--- config.mk ---
export PLATFORM = ihp-sg13g2
export DESIGN_NAME = alu_wb_stage
export DESIGN_NICKNAME = d
export VERILOG_FILES = /design/src/rtl/alu_wb_pkg.sv /design/src/rtl/alu_wb_fifo.sv /design/src/rtl/alu_wb_stage.sv
export SDC_FILE = /design/constraint.sdc
export NUM_CORES = 1
export LEC_CHECK = 0
export BUFFER_PORTS_ARGS = -buffer_cell sg13g2_buf_4
export CORE_MARGIN = 20
export CORE_UTILIZATION = 56
export CTS_CLUSTER_DIAMETER = 100
export DETAILED_ROUTE_END_ITERATION = 10
export GPL_TIMING_DRIVEN = 0
export PLACE_DENSITY = 0.82
export SYNTH_ARGS = -nofsm -noshare
export SYNTH_HDL_FRONTEND = slang
export SYNTH_SLANG_ARGS = --single-unit
--- constraint.sdc ---
create_clock -name clk -period 1.61 [get_ports clk]
set_clock_uncertainty 0.15 [all_clocks]
set_input_delay 0.322 -clock clk [delete_from_list [all_inputs] [get_ports clk]]
set_output_delay 0.322 -clock clk [all_outputs]
set_load 0.01 [all_outputs]
--- src/rtl/alu_wb_pkg.sv ---
// rtl/alu_wb_pkg.sv - opcodes, flag bit indices and opcode classification for the ALU writeback stage
package alu_wb_pkg;

  localparam logic [5:0] OP_ADD = 6'b001001;
  localparam logic [5:0] OP_ADC = 6'b001010;
  localparam logic [5:0] OP_SUB = 6'b001011;
  localparam logic [5:0] OP_SBB = 6'b001100;
  localparam logic [5:0] OP_AND = 6'b001101;
  localparam logic [5:0] OP_OR  = 6'b001110;
  localparam logic [5:0] OP_XOR = 6'b001111;
  localparam logic [5:0] OP_NOT = 6'b010000;
  localparam logic [5:0] OP_SHL = 6'b010001;
  localparam logic [5:0] OP_SHR = 6'b010010;
  localparam logic [5:0] OP_SAR = 6'b010011;
  localparam logic [5:0] OP_ROL = 6'b010100;
  localparam logic [5:0] OP_ROR = 6'b010101;
  localparam logic [5:0] OP_MOV = 6'b010110;
  localparam logic [5:0] OP_CMP = 6'b010111;
  localparam logic [5:0] OP_NEG = 6'b011000;
  localparam logic [5:0] OP_INC = 6'b011001;
  localparam logic [5:0] OP_DEC = 6'b011010;

  localparam int FLAG_ZF = 0;
  localparam int FLAG_CF = 1;
  localparam int FLAG_NF = 2;
  localparam int FLAG_OF = 3;

  typedef enum logic [1:0] {
    CLS_WRITE,
    CLS_FLAGONLY,
    CLS_ILLEGAL
  } op_class_e;

  // CMP only touches flags; everything else in the ALU range writes a register.
  function automatic op_class_e classify(input logic [5:0] op);
    if (op == OP_CMP) begin
      return CLS_FLAGONLY;
    end else if ((op >= OP_ADD) && (op <= OP_DEC)) begin
      return CLS_WRITE;
    end else begin
      return CLS_ILLEGAL;
    end
  endfunction

endpackage

--- src/rtl/alu_wb_fifo.sv ---
// rtl/alu_wb_fifo.sv - in-order writeback buffer, head presented straight from storage
module alu_wb_fifo #(
  parameter int DEPTH = 4,
  parameter int WIDTH = 19
) (
  input  logic             clk,
  input  logic             rst_n,
  input  logic             s_tvalid,
  output logic             s_tready,
  input  logic [WIDTH-1:0] s_tdata,
  output logic             m_tvalid,
  input  logic             m_tready,
  output logic [WIDTH-1:0] m_tdata
);

  localparam int AW = $clog2(DEPTH);

  logic [AW:0]      wr_ptr;
  logic [AW:0]      rd_ptr;
  logic [WIDTH-1:0] mem [DEPTH];
  logic             full;
  logic             empty;
  logic             push;
  logic             pop;

  // Extra pointer MSB distinguishes full from empty when the index bits match.
  assign empty = (wr_ptr == rd_ptr);
  assign full  = (wr_ptr[AW] != rd_ptr[AW]) && (wr_ptr[AW-1:0] == rd_ptr[AW-1:0]);

  assign s_tready = !full;
  assign m_tvalid = !empty;
  assign push     = s_tvalid && !full;
  assign pop      = m_tready && !empty;

  // Stale storage is masked so an empty buffer always presents zeros.
  assign m_tdata = empty ? '0 : mem[rd_ptr[AW-1:0]];

  // Pointer advance; pointers wrap naturally through the extra MSB.
  always_ff @(posedge clk or negedge rst_n) begin
    if (!rst_n) begin
      wr_ptr <= '0;
      rd_ptr <= '0;
    end else begin
      if (push) wr_ptr <= wr_ptr + {{AW{1'b0}}, 1'b1};
      if (pop)  rd_ptr <= rd_ptr + {{AW{1'b0}}, 1'b1};
    end
  end

  // Entry storage needs no reset; the empty mask hides its contents.
  always_ff @(posedge clk) begin
    if (push) mem[wr_ptr[AW-1:0]] <= s_tdata;
  end

endmodule

--- src/rtl/alu_wb_stage.sv ---
// rtl/alu_wb_stage.sv - ALU writeback/status stage; ALU_WB_STICKY_OF_EN makes OF sticky until of_clr
module alu_wb_stage
  import alu_wb_pkg::*;
#(
  parameter int FIFO_DEPTH = 4,
  parameter int REG_AW     = 3
) (
  input  logic              clk,
  input  logic              rst_n,
  input  logic              in_valid,
  output logic              in_ready,
  input  logic [5:0]        in_opcode,
  input  logic [15:0]       in_result,
  input  logic              in_zf,
  input  logic              in_cf,
  input  logic              in_nf,
  input  logic              in_of,
  input  logic [REG_AW-1:0] in_rd,
  output logic              wb_valid,
  input  logic              wb_ready,
  output logic [REG_AW-1:0] wb_addr,
  output logic [15:0]       wb_data,
  output logic [3:0]        flags,
  output logic [15:0]       retire_cnt,
  input  logic              of_clr
);

  localparam int DW = REG_AW + 16;

  op_class_e        cls;
  logic             accept;
  logic             push;
  logic             flag_upd;
  logic [DW-1:0]    head;

  assign cls      = classify(in_opcode);
  assign accept   = in_valid && in_ready;
  assign push     = accept && (cls == CLS_WRITE);
  assign flag_upd = accept && (cls != CLS_ILLEGAL);

  alu_wb_fifo #(
    .DEPTH (FIFO_DEPTH),
    .WIDTH (DW)
  ) u_fifo (
    .clk      (clk),
    .rst_n    (rst_n),
    .s_tvalid (push),
    .s_tready (in_ready),
    .s_tdata  ({in_rd, in_result}),
    .m_tvalid (wb_valid),
    .m_tready (wb_ready),
    .m_tdata  (head)
  );

  assign wb_addr = head[DW-1:16];
  assign wb_data = head[15:0];

  // Lower flags always track the most recently accepted flag-producing instruction.
  always_ff @(posedge clk or negedge rst_n) begin
    if (!rst_n) begin
      flags[FLAG_NF:FLAG_ZF] <= 3'b000;
    end else if (flag_upd) begin
      flags[FLAG_NF:FLAG_ZF] <= {in_nf, in_cf, in_zf};
    end
  end

`ifdef ALU_WB_STICKY_OF_EN
  // Sticky OF: a setting accept beats a coincident clear.
  always_ff @(posedge clk or negedge rst_n) begin
    if (!rst_n) begin
      flags[FLAG_OF] <= 1'b0;
    end else if (flag_upd && in_of) begin
      flags[FLAG_OF] <= 1'b1;
    end else if (of_clr) begin
      flags[FLAG_OF] <= 1'b0;
    end
  end
`else
  logic unused_of_clr;
  assign unused_of_clr = of_clr;

  // OF behaves like the other flags.
  always_ff @(posedge clk or negedge rst_n) begin
    if (!rst_n) begin
      flags[FLAG_OF] <= 1'b0;
    end else if (flag_upd) begin
      flags[FLAG_OF] <= in_of;
    end
  end
`endif

  // Count completed register-file writes; wraps at 16 bits.
  always_ff @(posedge clk or negedge rst_n) begin
    if (!rst_n) begin
      retire_cnt <= 16'h0000;
    end else if (wb_valid && wb_ready) begin
      retire_cnt <= retire_cnt + 16'h0001;
    end
  end

endmodule

# Word-level counts from Yosys, hierarchy flattened
# Memory sizes are Yosys's and may differ from the RTL's.
# Cells that the tools add are included.
[classes]
addsub = 3
n_lt_le_gt_ge = 2
eq_ne = 5
n_mux = 5
reduce_logical = 10
[op_table]
columns = ["cell", "count"]
rows = [
  ["$mux W19", 1],
  ["$add A16 B1 Y16 const B", 1],
  ["$logic_and A1 B1 Y1", 7],
  ["$add A3 B1 Y3 const B", 2],
  ["$eq A6 B5 Y1 const B", 1],
  ["$ge A6 B4 Y1 const B", 1],
  ["$le A6 B5 Y1 const B", 1],
  ["$mux W2", 2],
  ["$eq A3 B3 Y1", 1],
  ["$eq A2 B2 Y1", 1],
  ["$logic_not A1 Y1", 2],
  ["$logic_not A2 Y1", 1],
  ["$mux W1", 2],
  ["$ne A2 B2 Y1 const B", 1],
  ["$ne A1 B1 Y1", 1],
]
[totals]
register_bits = 26
ram_bits = 76
input_bits = 34
output_inout_bits = 41
word_cells = 31
memories = 1
[memory_table]
columns = ["memory", "depth", "word_bits", "read_ports", "rd_ports_with_merged_regs", "wr", "line", "source"]
rows = [
  ["u_fifo.mem", 4, 19, 1, 0, 1, "alu_wb_fifo.sv:20", "logic [WIDTH-1:0] mem [DEPTH];"],
]

# Depth between registers and ports, before layout
# Gate-level depths: netlist of the first run.
[depth]
ltp_word = 9
ltp_mapped = 9
ltp_nobuf = 5

# Cells and area by module
# From an unflattened synthesis of the first run, not the netlist that was laid out.
[hier_totals]
hier_cells = 319
hier_area_um2 = 8547.6
[modules_own_cells]
columns = ["mod", "instances", "cells_per_inst", "area_per_inst_um2", "seq_area_each_um2"]
rows = [
  ["alu_wb_fifo", 1, 244, 6918.3, 4017.1],
  ["alu_wb_stage", 1, 75, 1629.3, 979.8],
]

# Worst setup path after synthesis of the first run
# No wires, ideal clock.
[synth_timing]
path_type = "register to output"
startpoint = "reg u_fifo.rd_ptr[0]"
endpoint = "out wb_data[10]"
t_arrival_ns = 0.991
required_ns = 1.138
slack_ns = 0.147
path_stages_with_launch = 5
n_path_buf = 2
path_cell_list = "dfrbpq_1 > buf_8 > buf_1 > mux4_1 > and2_1"
[synth_between]
elab_chain_cells = 2
elab_cells_between_ends = 3
cone_classes = "eq/ne: 1; mux: 1; memory: 1"
[synth_lines]
columns = ["item", "line", "source"]
rows = [
  ["from (decl)", "alu_wb_fifo.sv:19", "logic [AW:0] rd_ptr;"],
  ["from (signal assigned)", "alu_wb_fifo.sv:45", "if (pop) rd_ptr <= rd_ptr + {{AW{1'b0}}, 1'b1};"],
  ["$mem_v2 Z4 W19 / $eq A3 B3 Y1 (equally long branches)", "-", ""],
  ["$mux W19 *", "alu_wb_fifo.sv:36", "assign m_tdata = empty ? '0 : mem[rd_ptr[AW-1:0]];"],
  ["to (decl)", "alu_wb_stage.sv:22", "output logic [15:0] wb_data,"],
]
# Every way passes the cells marked *; elsewhere a longest branch is shown, timed or not.

# Worst setup path in the final report of the first run
[layout_timing]
startpoint = "reg u_fifo.rd_ptr[1]"
endpoint = "out wb_data[7]"
# The elaborated chain is that of the path after synthesis.

==> results of run 1 <==
sequential cells by signal, indices dropped and copies added, names as in the netlist:
signal	count
u_fifo.wr_ptr	3
u_fifo.mem	76
u_fifo.rd_ptr	3
flags	4
retire_cnt	16
cell usage after synthesis (all sizes together):
cell type / number / share of area (%)
dfrbpq: 102 / 60
mux2: 80 / 17
and2: 22 / 2.4
xnor2: 21 / 3.6
buf: 19 / 3.0
mux4: 19 / 8.6
nand4: 9 / 1.2
nand3: 8 / 0.87
nand2: 7 / 0.61
and4: 4 / 0.69
inv: 4 / 0.26
xor2: 4 / 0.69
a21o: 2 / 0.30
and3: 2 / 0.30
nand3b: 1 / 0.15
nor3: 1 / 0.11
nor4: 1 / 0.13
o21ai: 1 / 0.11
tiehi: 1 / 0.087
how the worst max path moves through the flow:
stage | from | to | slack, ps | depth (start not counted)
after floorplan | u_fifo.rd_ptr[0] | wb_data[10] | 150 | 4
after global placement | u_fifo.rd_ptr[0] | wb_data[9] | -80 | 5
after detailed placement | in_opcode[4] | u_fifo.mem[0][16] | -610 | 11
after CTS | u_fifo.rd_ptr[0] | wb_data[7] | -140 | 7
after global routing | u_fifo.rd_ptr[1] | wb_data[7] | -250 | 6
final | u_fifo.rd_ptr[1] | wb_data[7] | -150 | 5
critical path, delay by kind of cell (launching register included):
kind | cells | cell delay [ps]
AND/OR/NAND/NOR | 1 | 90
flip-flops | 1 | 230
multiplexers | 1 | 170
buffers and inverters | 3 | 460
through the flow:
step,setup TNS (ps),power [mW],area (um^2)
after floorplan,0,7.38,8930
after global placement,-765,8.64,9990
after detailed placement,-21300,8.79,10100
after CTS,-2490,10.4,10900
after global routing,-7780,11.0,11300
final,-2310,10.5,11300
metal layers:
| metal | global-route usage, % | vias up |
|---|---|---|
| Metal1 | - | 1579 |
| Metal2 | 17.7 | 1307 |
| Metal3 | 12.0 | 29 |
| Metal5 | 0 | - |
| Metal4 | 0 | 2 |
area by class of cell:
type,instances,share of cell area [%]
sequential,102,44.4
multi-input combinational,182,27.6
timing repair buffer,121,16.3
tie,76,4.89
clock buffer,17,3.48
buffer,18,2.74
clock inverter,10,0.483
inverter,4,0.193
power by group through the flow:
stage | clock network (mW) | logic, mW | registers, mW
6_report | 1.38 | 3.73 | 5.44
4_1_cts | 1.40 | 3.61 | 5.42
3_3_place_gp | 0 | 3.23 | 5.42
3_5_place_dp | 0 | 3.33 | 5.46
5_1_grt | 1.51 | 4.01 | 5.52
2_1_floorplan | 0 | 2.05 | 5.33
timing repair:
action	CTS	global route
pin swaps	4	2
resized for setup	45	21
setup buffers	6	22
endpoints found under the setup margin	87	64
cell families after synthesis:
| family | count (synthesis) | share of synthesized area [%] |
|---|---|---|
| AND/OR/NAND/NOR | 55 | 6.40 |
| XOR/XNOR | 25 | 4.33 |
| AO/OA/AOI/OAI | 3 | 0.411 |
| multiplexers | 99 | 25.9 |
| buffers and inverters | 23 | 3.27 |
| flip-flops | 102 | 59.6 |
| other | 1 | 0.0865 |
==> reports/summary.txt, run 1 <==
WP data arrival: 1290 ps
Initial Util: 58.7%
Area growth syn-to-layout: 34.4%
Cts hold-fix bufs: 0
Internal power: 8.22 mW
Largest net degree at the start of global routing: 17
Uppermost routed layer: Metal5
Worst Reg-to-Reg Cells: 12
Non-filler instance count after layout: 530
Outcome: complete, but fails checks
Max-fanout violation count: 1
First-pass GRT wire length: 21300 um
DRT Pass-1 Iters: 4
Critical path's largest stage delay: 230 ps
Worst path slowest cell: dfrbpq_1
Largest buffer count on any clock path: 2
Req. time, crit path: 1140 ps
Sequential group share of total power: 51.5%
Worst-margin pin slew: 290 ps
Sw Ratio: 22.0%
CP max FO: 8
Routed wl Metal4: 91 um
Net Switching: 2.33 mW
Slew headroom: 88.4%
Multi-input gate area: 0.00311 mm^2
Placed insts: 476
Mapped Area: 0.00839 mm^2
Most frequent cells in the layout: 100 x dfrbpq_1, 80 x mux2_1, 79 x buf_4, 76 x tiehi, 29 x buf_1
PortBufs: 73
Comb power frac: 35.3%
Placer Congestion: 0.528
Reg2reg end: u_fifo.mem[1][3]
Hold EP: flags[3]
Worst setup EP type: primary output
Die Y: 162 um
Pre-CTS setup slack: -613 ps
Sequential fraction of the synthesis area: 59.6%
GRT Total Usage: 7.26%
Max_cap viols: 0
CTS root buf: buf_4
Fraction of layout cells with a size suffix above 1: 24.5%
Min cycle time layout: 1760 ps
Pins Over Slew Limit: 0
Crit path kind: register to primary output
CTS sink count: 102
Die X-Extent: 162 um
Peak VDD IR: 0.0106 V
Hold path cells: 2
ANT nets after route: 0
Worst Hold Class: input pin to register
Fin crit share: 109%
Wl on Metal2: 8290 um
Post-DP HPWL: 10300 um
DRC Markers: 0
Htree depth: 4
Final worst hold slack: 29.8 ps
Clk Latency, worst-skew pair: 340 ps
Rows: 31
Die area: 0.0264 mm^2
GRT Residual Overflow: 0
Top-Level Pins: 75
RSZ-0062 raised after global routing: yes
Failing checks: fanout limit, setup timing
Clock slew at reported path FFs: 40 ps
Antenna Cells: 0
Clock power frac: 13.1%
Leakage: 301 nW
Via density: 5.50
Register-to-register setup slack: -10 ps
Vias: 2917
#FFs+latches synth: 102
Initial antenna violation count: 0
Most common cell after layout, fill and taps aside: dfrbpq_1
DRT Wirelength: 14900 um
Max Fclk: 568 MHz
CTS tree: done
PwrDens: 936 mW/mm^2
DR iter-0 viols: 124
Wire per inst: 28.2 um
Hold wc startpoint: in_of
Cts bufs inserted: 17
WL Metal3: 6530 um
Critical path, cell by cell: buf_1 -> buf_2 -> mux4_1 -> and2_1 -> buf_4
Core Area: 0.0143 mm^2
Cell count after synthesis: 308
Sequential Area: 0.00500 mm^2
FF-to-FF Start: u_fifo.rd_ptr[0]
Final core utilization: 78.9%
Synth cell types: 22
Synthesis Warnings: 1
TAP cells: 0
Final hold vios: 0
Number of global-route vias before repair: 3099
Setup-failing EPs final: 29
Fin nets: 556
Filler Cells Inserted: 466
Syn avg cell area: 27.2 um^2
Final setup margin: -149 ps
Startpoint Class: register
Power figures use the tool's default switching activity.
==> run 2: changes to the inputs <==
BUFFER_PORTS_ARGS = -buffer_cell sg13g2_buf_2   (was -buffer_cell sg13g2_buf_4)
PLACE_DENSITY = unset   (was 0.82)
PLACE_DENSITY_LB_ADDON = 0.12   (was unset)
==> reports/summary.txt, run 2 (synthesis gave the netlist of run 1 again) <==
Outcome: complete, but fails checks (unchanged)
Failing checks: fanout limit, setup timing (unchanged)
Worst setup EP type: primary output (unchanged)
Critical path's top delay family: buffers and inverters (unchanged)
Placer Congestion: 0.525 (was 0.528)
Area growth syn-to-layout: 29.6% (was 34.4%)
Fin nets: 551 (was 556)
Worst Hold Class: input pin to register (unchanged)
Antenna Cells: 0 (unchanged)
CP max FO: 8 (unchanged)
Top-Level Pins: 75 (unchanged)
Cts bufs inserted: 17 (unchanged)
CTS sink count: 102 (unchanged)
PortBufs: 73 (unchanged)
Die Y: 162 um (unchanged)
Wire per inst: 27.0 um (was 28.2 um)
First-pass GRT wire length: 21600 um (was 21300 um)
Max-fanout violation count: 1 (unchanged)
Max Fclk: 595 MHz (was 568 MHz)
Most frequent CP cell: buf_2
TAP cells: 0 (unchanged)
Leakage: 309 nW (was 301 nW)
Slew headroom: 89.0% (was 88.4%)
Fraction of layout cells with a size suffix above 1: 24.0% (was 24.5%)
WP buf/inv: 3 (unchanged)
Peak VDD IR: 0.0108 V (was 0.0106 V)
DR iter-0 viols: 128 (was 124)
ANT nets after route: 0 (unchanged)
DRT Pass-1 Iters: 4 (unchanged)
Htree depth: 4 (unchanged)
Worst path slowest cell: dfrbpq_2 (was dfrbpq_1)
Metal3 GRT Util: 11.7% (was 12.0%)
GRT Metal2 Usage: 18.7% (was 17.7%)
RSZ-0062 raised after global routing: yes (unchanged)
DRC Markers: 0 (unchanged)
GRT Total Usage: 7.39% (was 7.26%)
Initial antenna violation count: 0 (unchanged)
Crit path kind: register to primary output (unchanged)
Largest net degree at the start of global routing: 17 (unchanged)
Clock slew at reported path FFs: 40 ps (about the same)
Most frequent cells in the layout: 98 x dfrbpq_1, 80 x mux2_1, 76 x buf_2, 76 x tiehi, 28 x buf_1 (was 100 x dfrbpq_1, 80 x mux2_1, 79 x buf_4, 76 x tiehi, 29 x buf_1)
Setup TNS: -1090 ps (was -2310 ps)
Setup-failing EPs final: 20 (was 29)
Core Area: 0.0143 mm^2 (unchanged)
Most common cell after layout, fill and taps aside: dfrbpq_1 (unchanged)
Via density: 5.51 (was 5.50)
Metal4 usage: 0% (unchanged)
Largest buffer count on any clock path: 2 (unchanged)
Worst-margin pin slew: 276 ps (was 290 ps)
Rows: 31 (unchanged)
Critical path, cell by cell: xnor2_1 -> nand3b_1 -> buf_2 -> buf_8 -> and2_1 -> buf_2 (was buf_1 -> buf_2 -> mux4_1 -> and2_1 -> buf_4)
Final setup margin: -71.7 ps (was -149 ps)
Fin crit share: 104% (was 109%)
CTS tree: done (unchanged)
CTS root buf: buf_4 (unchanged)
PwrDens: 940 mW/mm^2 (was 936 mW/mm^2)
Die area: 0.0264 mm^2 (unchanged)
WP data arrival: 1210 ps (was 1290 ps)
Initial Util: 58.7% (unchanged)
Vias: 2893 (was 2917)
Placed instance area: 0.00973 mm^2 (was 0.0101 mm^2)
Max_cap viols: 0 (unchanged)
Critical path's largest stage delay: 210 ps (was 230 ps)
DRT Wirelength: 14200 um (was 14900 um)
Design Area, Final: 0.0109 mm^2 (was 0.0113 mm^2)
Max FFs per register: 76 (unchanged)
GRT busiest layer: Metal2 (unchanged)
Final hold vios: 0 (unchanged)
Post-DP HPWL: 10300 um (about the same)
Number of global-route vias before repair: 3186 (was 3099)
Die X-Extent: 162 um (unchanged)
Req. time, crit path: 1140 ps (about the same)
Pre-CTS setup slack: -659 ps (was -613 ps)
Clk Latency, worst-skew pair: 340 ps (about the same)
Startpoint Class: register (unchanged)
Final core utilization: 76.1% (was 78.9%)
Pins Over Slew Limit: 0 (unchanged)
GRT Residual Overflow: 0 (unchanged)
Min cycle time layout: 1680 ps (was 1760 ps)
==> run 2: metal layers <==
layer,vias to the layer above,wire length [um]
Metal3,22,6260
Metal2,1308,7850
Metal1,1563,-
Metal5,-,0
Metal4,0,75
==> run 2: area by class of cell <==
cell class | count | area [um^2]
clock buffers | 17 | 392
repair buffers | 118 | 1430
multi-input cells | 182 | 3110
inverters | 4 | 21.8
plain buffers | 16 | 305
flip-flops and latches | 102 | 5000
tie cells | 76 | 552
clock inverters | 10 | 54.4
fillers | 536 | 3420
==> run 2: path summary, 6_finish.rpt <==
check | from | end | slack, ps | depth (start not counted)
max | u_fifo.wr_ptr[1] | wb_data[14] | -70 | 6
min | in_zf | flags[0] | 20 | 2
max reg2reg | u_fifo.wr_ptr[1] | u_fifo.mem[0][9] | 80 | 10
min reg2reg | retire_cnt[15] | retire_cnt[15] | 130 | 1
max in group asynchronous | rst_n | u_fifo.rd_ptr[0] | 220 | 5
min in group asynchronous | rst_n | u_fifo.wr_ptr[2] | 380 | 2
==> run 2: repair_timing <==
item / in CTS / in global routing
hold buffers: 0 / 2
gates resized for setup: 56 / 11
setup buffers: 11 / 14
setup endpoints to repair: 87 / 75
pin swaps: 3 / 3
endpoints found under the hold margin: 0 / 2
==> run 2: where the power goes <==
part / switching [mW] / internal (mW) / total, mW
Sequential: 0.416 / 4.99 / 5.41
Clock: 0.629 / 0.770 / 1.40
Combinational: 1.21 / 2.19 / 3.41
==> run 2: per-stage QoR <==
step,instances,power (mW),hold slack (ps)
2_1_floorplan,383,7.38,118
3_3_place_gp,456,8.31,120
3_5_place_dp,475,8.45,122
4_1_cts,511,10.1,15.8
5_1_grt,525,10.7,1.90
6_report,525,10.2,24.0
